This design was run with modified .lib files in place of the original ASAP7 PDK's. Gate delays, capacitances and power were changed (see the excerpt below), so these are not the results of the original ASAP7. The PDK's .lef, .gds and wire RC files are unchanged.

**src/rtl/lfsr_seq_engine_if.sv**
```systemverilog
// rtl/lfsr_seq_engine_if.sv - run request and status bundle for the LFSR sequence engine
interface lfsr_seq_engine_if #(
  parameter int WIDTH = 8,
  parameter int CNT_W = 8
);
  logic             start;
  logic             abort;
  logic             mode;
  logic [WIDTH-1:0] tap_mask;
  logic [WIDTH-1:0] seed;
  logic [CNT_W-1:0] seq_num;
  logic [WIDTH-1:0] num;
  logic             busy;
  logic             done;
  logic             step_valid;
  logic             lockup;

  modport master (
    output start, abort, mode, tap_mask, seed, seq_num,
    input  num, busy, done, step_valid, lockup
  );

  modport slave (
    input  start, abort, mode, tap_mask, seed, seq_num,
    output num, busy, done, step_valid, lockup
  );
endinterface

```
**src/rtl/lfsr_seq_engine.sv**
```systemverilog
// rtl/lfsr_seq_engine.sv - WIDTH-bit Fibonacci/Galois LFSR stepped a programmable number of times
module lfsr_seq_engine #(
  parameter int WIDTH = 8,
  parameter int CNT_W = 8
) (
  input  logic              wb_clk_i,
  input  logic              wb_rst_i,
  lfsr_seq_engine_if.slave  bus
);

  typedef enum logic {
    IDLE = 1'b0,
    RUN  = 1'b1
  } state_t;

  localparam logic [WIDTH-1:0] ONE = {{(WIDTH-1){1'b0}}, 1'b1};

  state_t           state;
  logic [WIDTH-1:0] num_q;
  logic [WIDTH-1:0] mask_q;
  logic [CNT_W-1:0] seqn_q;
  logic [CNT_W-1:0] cnt_q;
  logic             mode_q;
  logic             busy_q;
  logic             done_q;
  logic             step_q;
  logic             lockup_q;
  logic [WIDTH-1:0] next_val;

  always_comb begin
    next_val = '0;
    if (mode_q) begin
      next_val = (num_q >> 1) ^ (num_q[0] ? mask_q : '0);
    end else begin
      next_val = {num_q[WIDTH-2:0], ^(num_q & mask_q)};
    end
  end

  // Step count is compared before incrementing, so cnt_q tops out at seqn_q and never wraps.
  always_ff @(posedge wb_clk_i) begin
    if (wb_rst_i) begin
      state    <= IDLE;
      num_q    <= ONE;
      mask_q   <= '0;
      seqn_q   <= '0;
      cnt_q    <= '0;
      mode_q   <= 1'b0;
      busy_q   <= 1'b0;
      done_q   <= 1'b0;
      step_q   <= 1'b0;
      lockup_q <= 1'b0;
    end else begin
      done_q <= 1'b0;
      step_q <= 1'b0;
      case (state)
        IDLE: begin
          if (bus.start) begin
            mode_q   <= bus.mode;
            mask_q   <= bus.tap_mask;
            seqn_q   <= bus.seq_num;
            num_q    <= (bus.seed == '0) ? ONE : bus.seed;
            cnt_q    <= '0;
            lockup_q <= 1'b0;
            busy_q   <= 1'b1;
            state    <= RUN;
          end
        end
        RUN: begin
          if (bus.abort) begin
            busy_q <= 1'b0;
            state  <= IDLE;
          end else if (cnt_q == seqn_q) begin
            busy_q <= 1'b0;
            done_q <= 1'b1;
            state  <= IDLE;
          end else if (next_val == '0) begin
            // Loading zero would freeze the register; keep the last live value instead.
            lockup_q <= 1'b1;
            done_q   <= 1'b1;
            busy_q   <= 1'b0;
            state    <= IDLE;
          end else begin
            num_q  <= next_val;
            cnt_q  <= cnt_q + 1'b1;
            step_q <= 1'b1;
          end
        end
        default: state <= IDLE;
      endcase
    end
  end

  assign bus.num        = num_q;
  assign bus.busy       = busy_q;
  assign bus.done       = done_q;
  assign bus.step_valid = step_q;
  assign bus.lockup     = lockup_q;

endmodule

```
**src/flat_wrapper.sv**
```systemverilog
// flat-port wrapper written by rule: the top's interface ports become plain ports
module lfsr_seq_engine_flat 
#(
  parameter int WIDTH = 8,
  parameter int CNT_W = 8
)
  (wb_clk_i, wb_rst_i, bus_start, bus_abort, bus_mode, bus_tap_mask, bus_seed, bus_seq_num, bus_num, bus_busy, bus_done, bus_step_valid, bus_lockup);
  lfsr_seq_engine_if #(.WIDTH(WIDTH), .CNT_W(CNT_W)) bus_i ();
  input  logic wb_clk_i;
  input  logic wb_rst_i;
  input wire logic [$bits(bus_i.start)-1:0] bus_start;
  input wire logic [$bits(bus_i.abort)-1:0] bus_abort;
  input wire logic [$bits(bus_i.mode)-1:0] bus_mode;
  input wire logic [$bits(bus_i.tap_mask)-1:0] bus_tap_mask;
  input wire logic [$bits(bus_i.seed)-1:0] bus_seed;
  input wire logic [$bits(bus_i.seq_num)-1:0] bus_seq_num;
  output wire logic [$bits(bus_i.num)-1:0] bus_num;
  output wire logic [$bits(bus_i.busy)-1:0] bus_busy;
  output wire logic [$bits(bus_i.done)-1:0] bus_done;
  output wire logic [$bits(bus_i.step_valid)-1:0] bus_step_valid;
  output wire logic [$bits(bus_i.lockup)-1:0] bus_lockup;
  assign bus_i.start = bus_start;
  assign bus_i.abort = bus_abort;
  assign bus_i.mode = bus_mode;
  assign bus_i.tap_mask = bus_tap_mask;
  assign bus_i.seed = bus_seed;
  assign bus_i.seq_num = bus_seq_num;
  assign bus_num = bus_i.num;
  assign bus_busy = bus_i.busy;
  assign bus_done = bus_i.done;
  assign bus_step_valid = bus_i.step_valid;
  assign bus_lockup = bus_i.lockup;
  lfsr_seq_engine #(.WIDTH(WIDTH), .CNT_W(CNT_W)) u_core (.wb_clk_i(wb_clk_i), .wb_rst_i(wb_rst_i), .bus(bus_i));
endmodule
```
**config.mk**
```make
export PLATFORM = asap7
export DESIGN_NAME = lfsr_seq_engine_flat
export DESIGN_NICKNAME = d
export VERILOG_FILES = /design/src/rtl/lfsr_seq_engine_if.sv /design/src/rtl/lfsr_seq_engine.sv /design/src/flat_wrapper.sv
export SDC_FILE = /design/constraint.sdc
export NUM_CORES = 1
export LEC_CHECK = 0
export BUFFER_PORTS_ARGS = -buffer_cell BUFx2_ASAP7_75t_R
export CORE_ASPECT_RATIO = 0.9
export CORE_UTILIZATION = 55
export CORNER = WC
export CTS_BUF_LIST = BUFx2_ASAP7_75t_R
export DETAILED_ROUTE_END_ITERATION = 8
export GPL_ROUTABILITY_DRIVEN = 0
export PLACE_DENSITY = 0.78
export SKIP_CTS_REPAIR_TIMING = 1
export SLEW_MARGIN = 15
export SYNTH_ARGS = -nofsm -noshare
export SYNTH_HDL_FRONTEND = slang
export SYNTH_SLANG_ARGS = --single-unit
export WC_NLDM_LIB_FILES = /design/modified/asap7sc7p5t_AO_RVT_SS_nldm_211120.lib /design/modified/asap7sc7p5t_INVBUF_RVT_SS_nldm_220122.lib /design/modified/asap7sc7p5t_OA_RVT_SS_nldm_211120.lib /design/modified/asap7sc7p5t_SIMPLE_RVT_SS_nldm_211120.lib /design/modified/asap7sc7p5t_SEQ_RVT_SS_nldm_220123.lib
```
**constraint.sdc**
```tcl
# times in ps, capacitances in fF
create_clock -name wb_clk_i -period 1390 [get_ports wb_clk_i]
set_input_delay 139 -clock wb_clk_i [delete_from_list [all_inputs] [get_ports wb_clk_i]]
set_output_delay 139 -clock wb_clk_i [all_outputs]
set_load 5 [all_outputs]
```
**asap7_excerpts/config.mk**
```make
# From asap7/config.mk (excerpt)
# The design's config.mk overrides what is set with ?=.
export DONT_USE_CELLS          = *x1p*_ASAP7* *xp*_ASAP7*
export DONT_USE_CELLS          += SDF* ICG*
export PLACE_DENSITY ?= 0.60
export MIN_ROUTING_LAYER       ?= M2
export MIN_CLK_ROUTING_LAYER   ?= M4
export MAX_ROUTING_LAYER       ?= M7
```
**asap7_excerpts/tech.lef**
```lef
# From asap7/lef/asap7_tech_1x_201209.lef (excerpt)
LAYER M2
  TYPE ROUTING ;
  DIRECTION HORIZONTAL ;
  WIDTH 0.018 ;
  PITCH 0.045 0.036 ;
END M2
LAYER M3
  TYPE ROUTING ;
  DIRECTION VERTICAL ;
  PITCH 0.036 ;
  WIDTH 0.018 ;
END M3
LAYER M4
  TYPE ROUTING ;
  DIRECTION HORIZONTAL ;
  PITCH 0.048 ;
  WIDTH 0.024 ;
END M4
LAYER M5
  TYPE ROUTING ;
  DIRECTION VERTICAL ;
  PITCH 0.048 ;
  WIDTH 0.024 ;
END M5
LAYER M6
  TYPE ROUTING ;
  DIRECTION HORIZONTAL ;
  PITCH 0.064 ;
  WIDTH 0.032 ;
END M6
LAYER M7
  TYPE ROUTING ;
  DIRECTION VERTICAL ;
  PITCH 0.064 ;
  WIDTH 0.032 ;
  TYPE ROUTING ;
  DIRECTION VERTICAL ;
END M7
# From asap7/lef/asap7sc7p5t_28_R_1x_220121a.lef (excerpt)
SITE asap7sc7p5t
  CLASS CORE ;
  SIZE 0.054 BY 0.270 ;
END asap7sc7p5t
```
**asap7_excerpts/setRC.tcl**
```tcl
# From asap7/setRC.tcl (excerpt)
# kohm/um and fF/um, for estimates until the routed wires are extracted.
set_layer_rc -layer M2 -resistance 4.62311E-02 -capacitance 1.84542E-01
set_layer_rc -layer M3 -resistance 3.63251E-02 -capacitance 1.53955E-01
set_layer_rc -layer M4 -resistance 2.03083E-02 -capacitance 1.89434E-01
set_layer_rc -layer M5 -resistance 1.93005E-02 -capacitance 1.71593E-01
set_layer_rc -layer M6 -resistance 1.18619E-02 -capacitance 1.76146E-01
set_layer_rc -layer M7 -resistance 1.25311E-02 -capacitance 1.47030E-01
set_wire_rc -signal -resistance 3.23151E-02 -capacitance 1.73323E-01
set_wire_rc -clock -resistance 5.13971E-02 -capacitance 1.44549E-01
```
**asap7_excerpts/modified/cells.lib**
```liberty
/* modified .lib (not the original values) */
/* An excerpt, not the whole library; the values are the modified ones that the flow read. Cells:
   for some kinds of gate, the type with the most total area after synthesis (run 1). Some cells of
   the worst setup path after synthesis (run 1) are included. Some of that path's arcs have their
   delay table, with only the index points near the path's slews and loads. Of an arc's conditions,
   only those that set its delay on the path are kept. The other tables are samples, cut to their
   first index points. Units and nominal conditions, the same in each file, are given once. Other
   cells, attributes and tables are omitted. */
/* /design/modified/asap7sc7p5t_AO_RVT_SS_nldm_211120.lib (modified) */
library (asap7sc7p5t_AO_RVT_SS_nldm_211120) {
  delay_model : table_lookup;
  capacitive_load_unit (1,ff);
  leakage_power_unit : "1pW";
  time_unit : "1ps";
  voltage_unit : "1V";
  nom_voltage : 0.63;
  lu_table_template (delay_template_7x7_x1) {
    variable_1 : input_net_transition;
    variable_2 : total_output_net_capacitance;
  }
  cell (AO21x2_ASAP7_75t_R) {
    area : 0.10206;
    pin (Y) {
      direction : output;
      function : "(A1 * A2) + (B)";
      timing () {
        related_pin : "B";
        timing_sense : positive_unate;
        timing_type : combinational;
        when : "(!A1 * A2)";
        cell_rise (delay_template_7x7_x1) {
          index_1 ("20, 40");
          index_2 ("1.44, 2.88");
          values ( \
            "39.3009, 46.6361", \
            "48.7323, 56.0954" \
          );
        }
      }
    }
    pin (A1) {
      direction : input;
      capacitance : 0.427411;
    }
    pin (A2) {
      direction : input;
      capacitance : 0.439639;
    }
    pin (B) {
      direction : input;
      capacitance : 0.440139;
    }
  }
  cell (AO221x1_ASAP7_75t_R) {
    area : 0.1458;
    leakage_power () {
      value : 1521.6;
    }
    pin (Y) {
      direction : output;
      function : "(A1 * A2) + (B1 * B2) + (C)";
    }
    pin (A1) {
      direction : input;
      capacitance : 0.362839;
    }
    pin (A2) {
      direction : input;
      capacitance : 0.335874;
    }
    pin (B1) {
      direction : input;
      capacitance : 0.401434;
    }
    pin (B2) {
      direction : input;
      capacitance : 0.374381;
    }
    pin (C) {
      direction : input;
      capacitance : 0.371753;
    }
  }
}
/* /design/modified/asap7sc7p5t_INVBUF_RVT_SS_nldm_220122.lib (modified) */
library (asap7sc7p5t_INVBUF_RVT_SS_nldm_211120) {
  lu_table_template (delay_template_7x7_x1) {
    variable_1 : input_net_transition;
    variable_2 : total_output_net_capacitance;
  }
  power_lut_template (power_template_7x7_x1) {
    variable_1 : input_transition_time;
    variable_2 : total_output_net_capacitance;
  }
  cell (BUFx12f_ASAP7_75t_R) {
    area : 0.26244;
    pin (Y) {
      direction : output;
      function : "A";
      timing () {
        related_pin : "A";
        timing_sense : positive_unate;
        timing_type : combinational;
        cell_fall (delay_template_7x7_x1) {
          index_1 ("10, 20, 40, 80");
          index_2 ("5.76, 11.52, 23.04");
          values ( \
            "30.8533, 35.0525, 42.1519", \
            "35.1618, 39.3735, 46.3959", \
            "43.4453, 47.7537, 54.8207", \
            "55.4996, 60.0392, 67.4493" \
          );
        }
      }
    }
    pin (A) {
      direction : input;
      capacitance : 1.89294;
    }
  }
  cell (BUFx2_ASAP7_75t_R) {
    area : 0.0729;
    leakage_power () {
      value : 1923.62;
    }
    pin (Y) {
      direction : output;
      function : "A";
      internal_power () {
        related_pin : "A";
        rise_power (power_template_7x7_x1) {
          index_1 ("5, 10");
          index_2 ("1.44, 2.88");
          values ( \
            "0.0794217, 0.0830392", \
            "0.0783238, 0.08182" \
          );
        }
      }
    }
    pin (A) {
      direction : input;
      capacitance : 0.440655;
    }
  }
  cell (INVx1_ASAP7_75t_R) {
    area : 0.04374;
    leakage_power () {
      value : 480.867;
    }
    pin (Y) {
      direction : output;
      function : "!A";
      timing () {
        related_pin : "A";
        timing_sense : negative_unate;
        timing_type : combinational;
        cell_rise (delay_template_7x7_x1) {
          index_1 ("5, 10");
          index_2 ("0.72, 1.44");
          values ( \
            "9.43923, 13.8921", \
            "11.1202, 15.6038" \
          );
        }
      }
    }
    pin (A) {
      direction : input;
      capacitance : 0.625067;
    }
  }
}
/* /design/modified/asap7sc7p5t_OA_RVT_SS_nldm_211120.lib (modified) */
library (asap7sc7p5t_OA_RVT_SS_nldm_211120) {
  lu_table_template (delay_template_7x7_x1) {
    variable_1 : input_net_transition;
    variable_2 : total_output_net_capacitance;
  }
  power_lut_template (power_template_7x7_x1) {
    variable_1 : input_transition_time;
    variable_2 : total_output_net_capacitance;
  }
  cell (OA211x2_ASAP7_75t_R) {
    area : 0.11664;
    leakage_power () {
      value : 1773.33;
    }
    pin (Y) {
      direction : output;
      function : "(A1 * B * C) + (A2 * B * C)";
      timing () {
        related_pin : "A1";
        timing_sense : positive_unate;
        timing_type : combinational;
        cell_rise (delay_template_7x7_x1) {
          index_1 ("5, 10");
          index_2 ("1.44, 2.88, 5.76");
          values ( \
            "54.4808, 63.8761, 79.6031", \
            "56.4788, 65.8511, 81.597" \
          );
        }
      }
      internal_power () {
        related_pin : "C";
        when : "(!A1 * A2 * B)";
        rise_power (power_template_7x7_x1) {
          index_1 ("5, 10");
          index_2 ("1.44, 2.88");
          values ( \
            "0.0908485, 0.0932293", \
            "0.0904214, 0.0928091" \
          );
        }
      }
    }
    pin (A1) {
      direction : input;
      capacitance : 0.36654;
    }
    pin (A2) {
      direction : input;
      capacitance : 0.389936;
    }
    pin (B) {
      direction : input;
      capacitance : 0.295603;
    }
    pin (C) {
      direction : input;
      capacitance : 0.303876;
    }
  }
}
/* /design/modified/asap7sc7p5t_SIMPLE_RVT_SS_nldm_211120.lib (modified) */
library (asap7sc7p5t_SIMPLE_RVT_SS_nldm_211120) {
  lu_table_template (delay_template_7x7_x1) {
    variable_1 : input_net_transition;
    variable_2 : total_output_net_capacitance;
  }
  cell (AND4x1_ASAP7_75t_R) {
    area : 0.10206;
    leakage_power () {
      value : 1770.75;
    }
    pin (Y) {
      direction : output;
      function : "(A * B * C * D)";
      timing () {
        related_pin : "B";
        timing_sense : positive_unate;
        timing_type : combinational;
        cell_rise (delay_template_7x7_x1) {
          index_1 ("40, 80");
          index_2 ("0.72, 1.44");
          values ( \
            "56.7574, 64.1663", \
            "66.1996, 73.8923" \
          );
        }
      }
    }
    pin (A) {
      direction : input;
      capacitance : 0.542;
    }
    pin (B) {
      direction : input;
      capacitance : 0.500722;
    }
    pin (C) {
      direction : input;
      capacitance : 0.497163;
    }
    pin (D) {
      direction : input;
      capacitance : 0.515951;
    }
  }
  cell (NAND2x1_ASAP7_75t_R) {
    area : 0.08748;
    leakage_power () {
      value : 805.721;
    }
    pin (Y) {
      direction : output;
      function : "(!A) + (!B)";
      timing () {
        related_pin : "A";
        timing_sense : negative_unate;
        timing_type : combinational;
        cell_rise (delay_template_7x7_x1) {
          index_1 ("5, 10, 20");
          index_2 ("0.72, 1.44, 2.88");
          values ( \
            "17.0587, 22.4678, 33.058", \
            "18.9325, 24.388, 35.0222", \
            "22.9641, 28.3865, 39.021" \
          );
        }
      }
    }
    pin (A) {
      direction : input;
      capacitance : 1.04514;
    }
    pin (B) {
      direction : input;
      capacitance : 1.04462;
    }
  }
  cell (NOR3x1_ASAP7_75t_R) {
    area : 0.16038;
    leakage_power () {
      value : 1351.23;
    }
    pin (Y) {
      direction : output;
      function : "(!A * !B * !C)";
      timing () {
        related_pin : "A";
        timing_sense : negative_unate;
        timing_type : combinational;
        cell_rise (delay_template_7x7_x1) {
          index_1 ("10, 20, 40");
          index_2 ("0.72, 1.44");
          values ( \
            "21.3957, 28.3562", \
            "25.1145, 31.882", \
            "30.4035, 39.193" \
          );
        }
      }
    }
    pin (A) {
      direction : input;
      capacitance : 1.05115;
    }
    pin (B) {
      direction : input;
      capacitance : 1.01894;
    }
    pin (C) {
      direction : input;
      capacitance : 0.980585;
    }
  }
  cell (OR3x1_ASAP7_75t_R) {
    area : 0.08748;
    leakage_power () {
      value : 745.079;
    }
    pin (Y) {
      direction : output;
      function : "(A) + (B) + (C)";
      timing () {
        related_pin : "B";
        timing_sense : positive_unate;
        timing_type : combinational;
        cell_rise (delay_template_7x7_x1) {
          index_1 ("20, 40, 80");
          index_2 ("0.72, 1.44");
          values ( \
            "21.9308, 26.1999", \
            "27.0487, 31.3916", \
            "33.924, 38.2734" \
          );
        }
      }
    }
    pin (A) {
      direction : input;
      capacitance : 0.686474;
    }
    pin (B) {
      direction : input;
      capacitance : 0.638629;
    }
    pin (C) {
      direction : input;
      capacitance : 0.63928;
    }
  }
  cell (XNOR2x1_ASAP7_75t_R) {
    area : 0.17496;
    leakage_power () {
      value : 3921.88;
    }
    pin (Y) {
      direction : output;
      function : "(A * B) + (!A * !B)";
      timing () {
        related_pin : "A";
        timing_sense : positive_unate;
        timing_type : combinational;
        when : "B";
        cell_rise (delay_template_7x7_x1) {
          index_1 ("5, 10");
          index_2 ("0.72, 1.44, 2.88");
          values ( \
            "38.9354, 43.6268, 51.3164", \
            "40.9146, 45.4971, 53.4683" \
          );
        }
      }
    }
    pin (A) {
      direction : input;
      capacitance : 1.32344;
    }
    pin (B) {
      direction : input;
      capacitance : 1.33182;
    }
  }
}
/* /design/modified/asap7sc7p5t_SEQ_RVT_SS_nldm_220123.lib (modified) */
library (asap7sc7p5t_SEQ_RVT_SS_nldm_220123) {
  lu_table_template (delay_template_7x7) {
    variable_1 : input_net_transition;
    variable_2 : total_output_net_capacitance;
  }
  power_lut_template (passive_power_template_7x1) {
    variable_1 : input_transition_time;
  }
  cell (DFFHQNx1_ASAP7_75t_R) {
    area : 0.2916;
    leakage_power () {
      value : 3053.79;
    }
    pin (QN) {
      direction : output;
      function : "IQN";
      timing () {
        related_pin : "CLK";
        timing_sense : non_unate;
        timing_type : rising_edge;
        cell_fall (delay_template_7x7) {
          index_1 ("5, 10");
          index_2 ("1.44, 2.88");
          values ( \
            "85.7492, 100.266", \
            "87.7567, 102.288" \
          );
        }
      }
    }
    pin (CLK) {
      direction : input;
      capacitance : 0.415373;
      internal_power () {
        when : "(!D * !QN)";
        fall_power (passive_power_template_7x1) {
          index_1 ("5, 10, 20");
          values ( \
            "0.356529, 0.354867, 0.351631" \
          );
        }
      }
    }
    pin (D) {
      direction : input;
      capacitance : 0.487995;
    }
    ff (IQN,IQNN) {
      clocked_on : "CLK";
      next_state : "!D";
    }
  }
}
```
# results with the modified .lib
# Word level (Yosys, flattened, before mapping)

Cells that the tools add are included.

Register bits: 38
Latch bits: 0
RAM bits: 0
Memory bits (read-only): 0
Input bits: 29
Output and inout port bits: 12
Word-level logic and storage cells: 60
Memories kept: 0

Add/sub/neg operators: 1
$mul: 0
Divide/modulo/power cells: 0
$lt $le $gt $ge: 0
Equal/unequal tests: 7
Shifts and indexed selects: 0
Mux-type cells: 30
Bitwise operators: 3
Reduce and logical (&&, ||, !) cells: 9

Operators with widths:

| kind                                         | count |
|---|---|
| two-way mux 8 bit                            | 11 |
| one-hot mux 8 bit (2 select lines)           | 2 |
| logical NOT 8 bit                            | 2 |
| two-way mux 1 bit                            | 14 |
| != test 2 bit (second input constant)        | 5 |
| adder 8 x 1 -> 8 bit (second input constant) | 1 |
| bitwise AND 8 bit                            | 1 |
| equality test 8 bit                          | 1 |
| AND reduction 4 bit                          | 2 |
| XOR reduction 8 bit                          | 1 |
| bitwise XOR 7 x 8 -> 8 bit                   | 1 |
| one-hot mux 1 bit (2 select lines)           | 3 |
| != test 4 bit (second input constant)        | 1 |
| AND reduction 2 bit                          | 2 |
| OR reduction 3 bit                           | 1 |
| OR reduction 2 bit                           | 1 |
| inverter 1 bit                               | 1 |

# Depth between registers and ports, before layout

Gate-level depths: netlist (run 1).

Depth after elaboration: 8
Mapped depth: 10
Depth with buffers taken out: 7

# Least setup slack after synthesis (run 1)

Ideal clock, no wire load.

Path type: flip-flop to flip-flop
From: register u_core.num_q[0], in the netlist u_core.bus.num[0]
To: register u_core.num_q[3], in the netlist u_core.bus.num[3]
Setup time: 32.9 ps
Data arrival time: 554.9 ps
Data required time: 1,357.1 ps
Setup slack: 802.2 ps
Cell stages (with the launch flop): 11
Buffers on the path: 3
Period minus slack after synthesis: 587.8 ps
Cell sequence: DFFHQNx1 -> BUFx12f -> BUFx12f -> NOR3x1 -> OR3x1 -> AND4x1 -> AND4x1 -> AO21x2 -> BUFx3 -> AND4x1 -> AO21x2

Cells in the longest elaborated chain, start to end: 7
Elaborated cells on any way between the ends: 12
Classes of those cells: eq/ne: 1; mux: 6; bitwise: 2; reduce/logical: 3

Ends and longest elaborated chain:

| item                                                                      | line                  | text |
|---|---|---|
| start: declaration                                                        | lfsr_seq_engine.sv:19 | `logic [WIDTH-1:0] num_q;` |
| start signal: assignment                                                  | lfsr_seq_engine.sv:61 | `num_q <= (bus.seed == '0) ? ONE : bus.seed;` |
| start signal: assignment                                                  | lfsr_seq_engine.sv:83 | `num_q <= next_val;` |
| parallel branches: the longest is 2 deep, another holds bitwise AND 8 bit | n/a                   |  |
| two-way mux 8 bit (*)                                                     | lfsr_seq_engine.sv:32 | `if (mode_q) begin` |
| two-way mux 8 bit                                                         | lfsr_seq_engine.sv:76 | `end else if (next_val == '0) begin` |
| two-way mux 8 bit                                                         | lfsr_seq_engine.sv:72 | `end else if (cnt_q == seqn_q) begin` |
| two-way mux 8 bit                                                         | lfsr_seq_engine.sv:69 | `if (bus.abort) begin` |
| one-hot mux 8 bit (2 select lines)                                        | lfsr_seq_engine.sv:55 | `case (state)` |

Mark *: on every way between the ends. The select of a mux whose other input is x is not followed.
A chain may end at the register's enable or synchronous reset.

# Worst setup path in the final report (run 1)

From: register u_core.num_q[0], in the netlist u_core.bus.num[0]
To: register u_core.cnt_q[1]

Cells in the longest elaborated chain, start to end: 6
Elaborated cells on any way between the ends: 8
Classes of those cells: eq/ne: 1; mux: 2; bitwise: 2; reduce/logical: 3

Ends and longest elaborated chain:

| item                                                                     | line                                         | text |
|---|---|---|
| bitwise AND 8 bit / two-way mux 8 bit (equally long branches)            | lfsr_seq_engine.sv:35, lfsr_seq_engine.sv:33 |  |
| XOR reduction 8 bit / bitwise XOR 7 x 8 -> 8 bit (equally long branches) | lfsr_seq_engine.sv:35, lfsr_seq_engine.sv:33 |  |
| two-way mux 8 bit (*)                                                    | lfsr_seq_engine.sv:32                        |  |
| logical NOT 8 bit (*)                                                    | lfsr_seq_engine.sv:76                        |  |
| != test 2 bit (no line) (*)                                              | n/a                                          |  |
| AND reduction 4 bit (no line) (*)                                        | n/a                                          |  |
| end signal: assignment                                                   | lfsr_seq_engine.sv:84                        | `cnt_q <= cnt_q + 1'b1;` |
| end: declaration                                                         | lfsr_seq_engine.sv:22                        | `logic [CNT_W-1:0] cnt_q;` |

Every way passes the cells marked *; elsewhere a longest branch is shown, timed or not.

# The excerpt's cells in the synthesized netlist (run 1)

Instances and area:

| cell                          | count | area of all instances (um2) |
|---|---|---|
| DFFHQNx1                      | 38    | 11.081 |
| BUFx2                         | 38    | 2.770 |
| OA211x2                       | 20    | 2.333 |
| NAND2x1                       | 21    | 1.837 |
| XNOR2x1                       | 9     | 1.575 |
| OR3x1                         | 17    | 1.487 |
| INVx1                         | 32    | 1.400 |
| AND4x1                        | 13    | 1.327 |
| NOR3x1                        | 5     | 0.802 |
| AO221x1                       | 5     | 0.729 |
| BUFx12f                       | 2     | 0.525 |
| AO21x2                        | 4     | 0.408 |
| types not in the excerpt (24) | 95    | 11.125 |
| all cells                     | 299   | 37.398 |

# Worst setup path after synthesis (run 1), arc by arc

Ideal clock, no wire load.

Path type: flip-flop to flip-flop
Clock arrival at the launching flip-flop: 0.0 ps

Arcs:

| cell     | pins      | transitions  | input slew (ps) | fanout | output load (fF) | cell delay (ps) |
|---|---|---|---|---|---|---|
| DFFHQNx1 | CLK -> QN | rise -> fall | 0.0             | 1      | 1.89             | 88.3 |
| BUFx12f  | A -> Y    | fall -> fall | 49.7            | 9      | 7.21             | 47.5 |
| BUFx12f  | A -> Y    | fall -> fall | 18.6            | 10     | 7.45             | 35.8 |
| NOR3x1   | A -> Y    | fall -> rise | 17.3            | 1      | 0.63             | 23.3 |
| OR3x1    | B -> Y    | rise -> rise | 43.5            | 2      | 1.25             | 30.9 |
| AND4x1   | D -> Y    | rise -> rise | 20.9            | 3      | 1.89             | 65.0 |
| AND4x1   | B -> Y    | rise -> rise | 45.2            | 2      | 1.17             | 62.7 |
| AO21x2   | A2 -> Y   | rise -> rise | 35.0            | 3      | 1.85             | 57.5 |
| BUFx3    | A -> Y    | rise -> rise | 32.0            | 10     | 6.63             | 52.6 |
| AND4x1   | D -> Y    | rise -> rise | 45.5            | 1      | 0.44             | 55.2 |
| AO21x2   | B -> Y    | rise -> rise | 24.0            | 1      | 0.49             | 36.3 |

Data arrival time: 554.9 ps
Data required time: 1,357.1 ps
Setup slack: 802.2 ps

# results with the modified .lib
==> impl_metrics.env, run 1 <==
export IMPL_post_route_period_util_pct=54.80
export IMPL_postLayoutCoreUtil_pct=58.91
export IMPL_period_minus_slack_ps=761.7
export IMPL_hold_depth=2
export IMPL_io_pins=41
export IMPL_hold_path_class="input port to flop"
export IMPL_diodes=0
export IMPL_via_per_inst=7.101
export IMPL_tritoncts="done"
export IMPL_place_hpwl_um=511.3
export IMPL_yosys_warnings=1
export IMPL_cp_start_kind="flop"
export IMPL_worst_pin_slew_ps=256.9
export IMPL_m3_length_um=318
export IMPL_clock_path_buffers=2
export IMPL_cts_made_buffers=5
export IMPL_design_die_area_um2=105.0
export IMPL_maxCapViolations=0
export IMPL_cts_htree_levels=2
export IMPL_power_per_cell_area_nw_per_um2=1289
export IMPL_drc=0
export IMPL_nets=330
export IMPL_portBuffers=40
export IMPL_chipWidth_um=10.69
export IMPL_dr_total_vias=2542
export IMPL_critPathArrivalTime_ps=837
export IMPL_critPathCaptureType="flop"
export IMPL_slew_violations=0
export IMPL_ys_seq_area_share_pct=29.63
export IMPL_rows=28
export IMPL_fin_tns_setup_ps=0
export IMPL_clock_root_buffer="BUFx2"
export IMPL_grt_setup_unrepaired="no"
export IMPL_criticalPathCategory="flop to flop"
export IMPL_total_power_uw=49.61
export IMPL_p_leak_uw=0.4151
export IMPL_syn_inst=299
export IMPL_fmax_ghz=1.313
export IMPL_cts_sinks=38
export IMPL_grtUsageTotal_pct=8.533
export IMPL_grt_max_degree=43
export IMPL_crit_slowest_cell="DFFHQNx1"
export IMPL_first_global_vias=2425
export IMPL_area_growth_pct=2.884
export IMPL_routed_wl_um=701
export IMPL_worstPathRequired_ps=1465
export IMPL_drive_gt1_share_pct=38.08
export IMPL_skew_ps=9.606
export IMPL_drtIter0Drc=73
export IMPL_grt_pass1_wl_mm=1.151
export IMPL_clk_pin_slew_ps=69
export IMPL_hold_viol=0
export IMPL_syn_area_um2=37.40
export IMPL_setup_viol=0
export IMPL_preCtsSetupSlack_ps=650.2
export IMPL_grt_overflow=0
export IMPL_timing_hold_ws_ps=100.9
export IMPL_wl_per_cell_um=1.958
export IMPL_crit_chain="OA21x2, OR3x1, AND4x1, AND4x1, AO21x2, AND2x4, AO33x2"
export IMPL_first_pass_iters=4
export IMPL_status="finished clean"
export IMPL_clk_latency_ps=98
export IMPL_start_util_pct=57.26
export IMPL_wl_m4_um=88
export IMPL_slew_headroom_pct=19.73
export IMPL_cp_slowest_stage_delay_ps=208
export IMPL_setup_ws_ps=628.3
export IMPL_synth_seq_cells=38
export IMPL_ys_types=36
export IMPL_syn_num_nets=328
export IMPL_reg2reg_depth=7
export IMPL_peakVddDrop_mv=0.3855
export IMPL_ant_nets=0
export IMPL_coreArea_um2=65.32
export IMPL_wl_m2_um=271
export IMPL_worstPathMaxFanout=18
export IMPL_cp_common_cell="AND4x1"
export IMPL_avgSynthCellArea_um2=0.1251
export IMPL_die_h_um=9.823
==> layout by cell type, fill, tap and decap left out, drive strengths merged <==
master / Yosys / layout
AND2: 8 / 8
AND3: 5 / 5
AND4: 13 / 13
AND5: 4 / 4
AO21: 8 / 8
AO22: 1 / 1
AO221: 5 / 5
AO31: 2 / 2
AO32: 3 / 3
AO33: 1 / 1
AOI21: 6 / 6
AOI211: 1 / 1
AOI221: 1 / 1
BUF: 48 / 48
DFFHQN: 38 / 38
INV: 32 / 35
NAND2: 22 / 22
NOR2: 11 / 11
NOR3: 5 / 5
OA21: 13 / 13
OA211: 20 / 20
OA31: 1 / 1
OAI21: 7 / 7
OR2: 4 / 4
OR3: 17 / 17
OR4: 7 / 7
XNOR2: 15 / 15
XOR2: 1 / 1
==> worst max-delay path: cells and delay by family (launching register included) <==
| family | cells | cell delay (ps) |
|---|---|---|
| AOI/OAI and AO/OA | 3 | 280 |
| DFF | 1 | 208 |
| and+or+nand+nor | 4 | 244 |
==> per-stage QoR <==
step / instances / instance area (µm²)
floorplan: 299 / 37.40
global placement: 350 / 37.92
global route: 358 / 38.48
detailed placement: 350 / 37.92
CTS: 358 / 38.48
finish: 358 / 38.48
==> path summary, 6_finish.rpt <==
check | start | to | slack [ps]
setup / recovery | u_core.bus.num[0] | u_core.cnt_q[1] | 628
hold / removal | bus_seq_num[1] | u_core.seqn_q[1] | 101
setup reg to reg | u_core.bus.num[0] | u_core.cnt_q[1] | 628
hold reg to reg | u_core.bus.lockup | u_core.bus.lockup | 121
==> cell families (layout without fill, tap and decap cells) <==
kind of cell,after synthesis,after routing,synth area share (%)
XOR/XNOR,16,16,7.212
AO/OA/AOI/OAI,69,69,22.34
buffers and inverters,80,83,15.20
AND/OR/NAND/NOR,96,96,25.61
flip-flops,38,38,29.63
==> report_power, final <==
group	total, µW	internal, µW	switching [µW]
sequential	25.0	21.8	3.06
clock	10.5	2.01	8.43
combinational	14.2	5.64	8.24
total	49.6	29.5	19.7
==> cell usage after synthesis (all sizes together) <==
library cell	n	share of area, %
AOI221	1	0.55
OR3	17	4.0
AND5	4	1.2
NOR3	5	2.1
BUF	48	11
OAI21	7	2.2
AO33	1	0.39
AOI21	6	1.9
AOI211	1	0.47
AND2	8	2.2
OA211	20	6.2
XNOR2	15	6.8
AO22	1	0.35
XOR2	1	0.43
OA31	1	0.58
INV	32	3.7
AO21	8	2.0
OA21	13	3.5
AO32	3	0.94
AND4	13	3.5
AO221	5	1.9
DFFHQN	38	30
NOR2	11	3.2
AO31	2	1.2
OR4	7	1.9
AND3	5	1.2
NAND2	22	5.3
OR2	4	0.94
==> routing by layer <==
metal / vias up / part of all wire, % / track usage (%)
M1: 998 / - / -
M4: 27 / 13 / 2.856
M5: 0 / 3.1 / 2.625
M6: 0 / 0 / 0
M2: 1331 / 39 / 21.17
M7: - / 0 / 0
M3: 186 / 45 / 15.22
==> registers in the layout (all words and copies together), names as in the netlist <==
| name | count |
|---|---|
| u_core.state | 1 |
| u_core.mode_q | 1 |
| u_core.bus.busy | 1 |
| u_core.bus.lockup | 1 |
| u_core.seqn_q | 8 |
| u_core.bus.done | 1 |
| u_core.bus.num | 8 |
| u_core.cnt_q | 8 |
| u_core.mask_q | 8 |
| u_core.bus.step_valid | 1 |
==> layout make-up <==
type	instances	area, µm²
fillers	381	26.84
flip-flops and latches	38	11.08
clock inverters	3	0.1895
clock buffers	5	0.3645
inverters	32	1.400
multi-input cells	181	20.63
repair buffers	43	3.178
well taps	56	1.633
(Power assumes the default switching activity.)
==> run 2: changes to the inputs <==
- ABC_AREA: default -> 1
- CORE_UTILIZATION: 55 -> 54
- PLACE_DENSITY: 0.78 -> 0.8
- clock period: 1390 -> 640 ps (I/O delays scaled with it)
# results with the modified .lib
==> impl_metrics.env, run 2 <==
export IMPL_cts_htree_levels=2
export IMPL_period_minus_slack_ps=632.3
export IMPL_synth_area_leaders="DFFHQNx1 28%, NAND2x1 14%, AOI21x1 13%, OAI21x1 5.8%, NOR2x1 5.7%"
export IMPL_internal_power_uw=65.10
export IMPL_fmax_ghz=1.582
export IMPL_wl_per_cell_um=1.617
export IMPL_synthAdderAreaFrac_pct=0
export IMPL_peakVddDrop_mv=0.6938
export IMPL_post_route_period_util_pct=98.79
export IMPL_cp_start_kind="flop"
export IMPL_synth_common_cells="63 x NAND2x1, 44 x AOI21x1, 38 x DFFHQNx1, 28 x BUFx2, 28 x INVx1"
export IMPL_synth_xor_area_share_pct=4.826
export IMPL_clock_root_buffer="BUFx2"
export IMPL_nets=410
export IMPL_tritoncts="done"
export IMPL_synth_compound_area_share_pct=26.02
export IMPL_switching_power_uw=46.31
export IMPL_via_per_inst=6.283
export IMPL_ys_seq_area_share_pct=27.58
export IMPL_cts_sinks=38
export IMPL_portBuffers=40
export IMPL_syn_inst=346
export IMPL_io_pins=41
export IMPL_p_clk_share_pct=19.2
export IMPL_dr_total_vias=2771
export IMPL_p_leak_uw=0.4851
export IMPL_maxCapViolations=0
export IMPL_diodes=0
export IMPL_grtUsageTotal_pct=8.010
export IMPL_clk_latency_ps=96
export IMPL_final_cell_mix="61 x NAND2x1, 47 x BUFx2, 44 x AOI21x1"
export IMPL_yosys_warnings=1
export IMPL_p_seq_share_pct=45.9
export IMPL_die_h_um=10.18
export IMPL_grt_overflow=0
export IMPL_first_global_vias=2587
export IMPL_critPathArrivalTime_ps=697
export IMPL_drtIter0Drc=35
export IMPL_ys_async_sr_fraction_pct=0
export IMPL_worstPathMaxFanout=7
export IMPL_hold_viol=0
export IMPL_worst_pin_slew_ps=175.3
export IMPL_synth_seq_cells=38
export IMPL_syn_num_nets=375
export IMPL_grt_pass1_wl_mm=1.136
export IMPL_worstPathRequired_ps=705
export IMPL_p_sw_share_pct=41.39
export IMPL_grt_setup_unrepaired="yes"
export IMPL_total_power_uw=111.9
export IMPL_synth_top_cell_by_area="DFFHQNx1"
export IMPL_drc=0
export IMPL_first_pass_iters=4
export IMPL_layout_commonest_cell="NAND2x1"
export IMPL_status="finished clean"
export IMPL_ys_types=27
export IMPL_synth_top_area_share_pct=27.58
export IMPL_critPathCaptureType="flop"
export IMPL_cts_made_buffers=5
export IMPL_synth_most_common_cell="NAND2x1"
export IMPL_synth_comb_area_leader="simple AND/OR/NAND/NOR gates"
export IMPL_slew_headroom_pct=45.23
export IMPL_syn_area_um2=40.18
export IMPL_power_per_cell_area_nw_per_um2=2506
export IMPL_slew_violations=0
export IMPL_area_growth_pct=11.10
export IMPL_combPwrFrac_pct=34.9
export IMPL_chipWidth_um=11.09
export IMPL_ant_nets=0
export IMPL_design_die_area_um2=113.0
export IMPL_rows=30
export IMPL_place_hpwl_um=555.4
export IMPL_criticalPathCategory="flop to flop"
export IMPL_avgSynthCellArea_um2=0.1161
export IMPL_clock_path_buffers=2
export IMPL_clk_pin_slew_ps=60
export IMPL_routed_wl_um=713
export IMPL_synth_main_ff_cell="DFFHQNx1"
export IMPL_grt_max_degree=31
export IMPL_drive_gt1_share_pct=33.86
export IMPL_skew_ps=9.121
export IMPL_setup_viol=0
export IMPL_hold_path_class="input port to flop"
export IMPL_fin_tns_setup_ps=0
export IMPL_coreArea_um2=73.05
export IMPL_synthSimpleGateAreaFrac_pct=29.75
export IMPL_start_util_pct=55.01
==> run 2: cell types whose count changed after synthesis, sizes merged, moves of 5 or more <==
| cell | change |
|---|---|
| OR4 | -6 |
| NOR2 | +16 |
| NAND2 | +41 |
| OAI21 | +13 |
| AND4 | -11 |
| OR2 | +7 |
| AOI21 | +38 |
| OA21 | +6 |
| AO221 | -5 |
| OA211 | -20 |
| BUF | -12 |
| XNOR2 | -7 |
==> run 2: worst paths after layout <==
kind	start	end	slack, ps	cells after the start
max reg2reg	u_core.bus.num[0]	u_core.bus.num[6]	8	10
min	bus_tap_mask[2]	u_core.mask_q[2]	12	2
min reg2reg	u_core.bus.busy	u_core.bus.busy	111	3
max	u_core.bus.num[0]	u_core.bus.num[6]	8	10
==> run 2: logic make-up (layout without fill, tap and decap cells) <==
logic type / after synthesis / count (layout)
XOR/XNOR: 12 / 12
buffers and inverters: 69 / 104
flip-flops: 38 / 38
AO/OA/AOI/OAI: 95 / 95
AND/OR/NAND/NOR: 132 / 132
==> run 2: cell type report <==
type | instances | area, µm²
Clock inverter | 1 | 0.08748
Fill cell | 422 | 28.40
Multi-Input combinational cell | 239 | 24.52
Clock buffer | 6 | 0.4374
Timing Repair Buffer | 64 | 5.234
Sequential cell | 38 | 11.10
Inverter | 33 | 1.516
Tap cell | 60 | 1.750
==> run 2: metrics by stage <==
step / hold slack [ps] / cells / instance area (µm²) / utilization (%) / setup slack (ps)
after floorplan: 77.36 / 346 / 40.18 / - / 21.59
after global placement: 109.4 / 423 / 42.92 / 58.76 / 5.127
after detailed placement: 111.1 / 423 / 42.92 / 58.76 / -14.67
after CTS: -5.199 / 430 / 43.45 / 59.48 / -32.93
after global routing: 0.2393 / 441 / 44.64 / 61.12 / -14.01
final: 11.94 / 441 / 44.64 / 61.12 / 7.715
==> run 2: power groups by stage <==
stage | sequential (µW) | clock (µW) | combinational [µW]
2_1_floorplan | 52.2 | 0 | 33.4
3_3_place_gp | 53.1 | 0 | 36.7
3_5_place_dp | 53.2 | 0 | 37.0
4_1_cts | 51.4 | 22.1 | 37.1
5_1_grt | 51.8 | 23.9 | 41.2
6_report | 51.4 | 21.5 | 39.0
==> run 2: worst max-delay path, stage by stage (launching register included) <==
cell and delay [ps]:
DFFHQNx2 140, NOR2x1 51, XOR2x2 72, AOI21x1 41, NAND2x1 40, NOR3x2 40
OAI21x1 39, AOI21x1 56, BUFx3 72, NAND2x1 22, AOI21x1 27
==> run 2: routing by layer <==
metal	vias up	GRT usage (%)	wire length, µm
M7	-	0	0
M4	26	2.432	64
M2	1431	18.66	282
M1	1160	-	-
M6	0	0	0
M3	152	15.51	344
M5	2	2.379	22
==> run 3: changes to the inputs <==
- CORE_UTILIZATION: 54 -> 55
- PLACE_DENSITY: 0.8 -> 0.78
- clock period: 640 -> 603 ps (I/O delays scaled with it)
# results with the modified .lib
==> impl_metrics.env, run 3 (same netlist as run 2, synthesis figures left out) <==
export IMPL_status="complete, but fails checks"
export IMPL_violations="negative setup slack"
export IMPL_wl_per_cell_um=1.580
export IMPL_setup_ws_ps=-16.66
export IMPL_hold_viol=0
export IMPL_ant_nets=0
export IMPL_power_per_cell_area_nw_per_um2=2579
export IMPL_drc=0
export IMPL_reg2reg_to="u_core.cnt_q[5]"
export IMPL_start_util_pct=57.25
export IMPL_worstPathMaxFanout=6
export IMPL_clk_pin_slew_ps=66
export IMPL_maxCapViolations=0
export IMPL_cts_made_buffers=5
export IMPL_drtIter0Drc=24
export IMPL_design_die_area_um2=111.3
export IMPL_drive_gt1_share_pct=40.91
export IMPL_hp_start="bus_mode"
export IMPL_nFillCells=395
export IMPL_period_minus_slack_ps=619.7
export IMPL_cts_sinks=38
export IMPL_peakVddDrop_mv=0.8980
export IMPL_tritoncts="done"
export IMPL_total_power_uw=124.4
export IMPL_via_per_inst=6.124
export IMPL_instances_no_fill=476
export IMPL_critPathCaptureType="flop"
export IMPL_hold_path_class="input port to flop"
export IMPL_first_global_vias=2638
export IMPL_final_cell_mix="55 x NAND2x1, 55 x BUFx2, 44 x AOI21x1, 44 x BUFx3, 38 x DFFHQNx1"
export IMPL_slew_headroom_pct=34.00
export IMPL_clock_root_buffer="BUFx2"
export IMPL_diodes=0
export IMPL_dp_cells=449
export IMPL_skew_ps=10.06
export IMPL_place_hpwl_um=584.6
export IMPL_hold_path_end="u_core.mode_q"
export IMPL_fin_tns_setup_ps=-134.3
export IMPL_cts_htree_levels=2
export IMPL_r2r_slack_ps=-17
export IMPL_nets=447
export IMPL_worst_pin_slew_ps=211.2
export IMPL_post_route_period_util_pct=102.8
export IMPL_clk_latency_ps=96
export IMPL_p_leak_uw=0.5546
export IMPL_routed_wl_um=752
export IMPL_cp_start_kind="flop"
export IMPL_clock_path_buffers=2
export IMPL_grt_setup_unrepaired="yes"
export IMPL_io_pins=41
export IMPL_setup_viol=15
export IMPL_postLayoutCoreUtil_pct=68.70
export IMPL_grt_max_degree=29
export IMPL_chipWidth_um=11.01
export IMPL_dr_total_vias=2915
export IMPL_grtUsageTotal_pct=8.402
export IMPL_reg2reg_depth=13
export IMPL_grt_pass1_wl_mm=1.202
export IMPL_area_growth_pct=19.99
export IMPL_hold_depth=2
export IMPL_worstPathRequired_ps=672
export IMPL_criticalPathCategory="flop to flop"
export IMPL_die_h_um=10.11
export IMPL_coreArea_um2=70.19
export IMPL_r2r_start="u_core.mask_q[4]"
export IMPL_timing_hold_ws_ps=8.753
export IMPL_first_pass_iters=3
export IMPL_grt_overflow=0
export IMPL_rows=29
export IMPL_critPathArrivalTime_ps=689
export IMPL_portBuffers=40
export IMPL_fmax_ghz=1.614
export IMPL_slew_violations=0
export IMPL_crit_start="u_core.mask_q[4]"
==> run 3: stage by stage <==
step | setup slack, ps | instance area [µm²]
floorplan | -15.41 | 40.18
global placement | -13.94 | 45.37
detailed placement | -34.14 | 45.37
CTS | -45.81 | 45.85
global route | -42.18 | 48.22
finish | -16.66 | 48.22
==> run 3: worst max-delay path by stage <==
| stage | endpoint | slack, ps | depth (start not counted) |
|---|---|---|---|
| final | u_core.cnt_q[5] | -17 | 13 |
| after global routing | u_core.cnt_q[7] | -42 | 13 |
| after CTS | u_core.cnt_q[1] | -46 | 12 |
| after detailed placement | u_core.bus.num[4] | -34 | 12 |
| after global placement | u_core.bus.num[5] | -14 | 12 |
| after floorplan | u_core.bus.num[0] | -15 | 13 |
==> run 3: power breakdown <==
group / internal, µW / switching, µW
sequential: 50.0 / 3.68
combinational: 17.6 / 29.6
clock: 4.35 / 18.5
total: 72.0 / 51.8
==> run 3: metal layers <==
layer	part of all wire, %	vias to the layer above	global-route usage (%)	wire (µm)
M7	0	-	0	0
M3	46	145	15.68	348
M5	2.9	0	2.046	22
M2	42	1515	20.32	314
M4	8.9	22	2.806	67
M1	-	1233	-	-
M6	0	0	0	0
==> run 3: worst max-delay path, cell delays in order (launching register included) <==
cell      delay (ps)
DFFHQNx1         116
BUFx6f            48
OR2x2             38
NAND2x2           28
NAND2x2           23
OR2x2             39
NAND2x2           26
NAND2x1           22
AOI21x1           29
OAI21x1           31
AOI21x1           70
BUFx3             74
NAND2x1           22
AOI21x1           25
==> run 3: final cells by class <==
cell class                 count  area, µm²  share of cell area [%]
timing repair buffer         101      8.515                   17.66
sequential                    38      11.08                   22.98
clock buffer                   5     0.3645                  0.7560
tap                           58      1.691                   3.508
clock inverter                 2     0.1166                  0.2419
multi-input combinational    239      24.93                   51.71
inverter                      33      1.516                   3.145
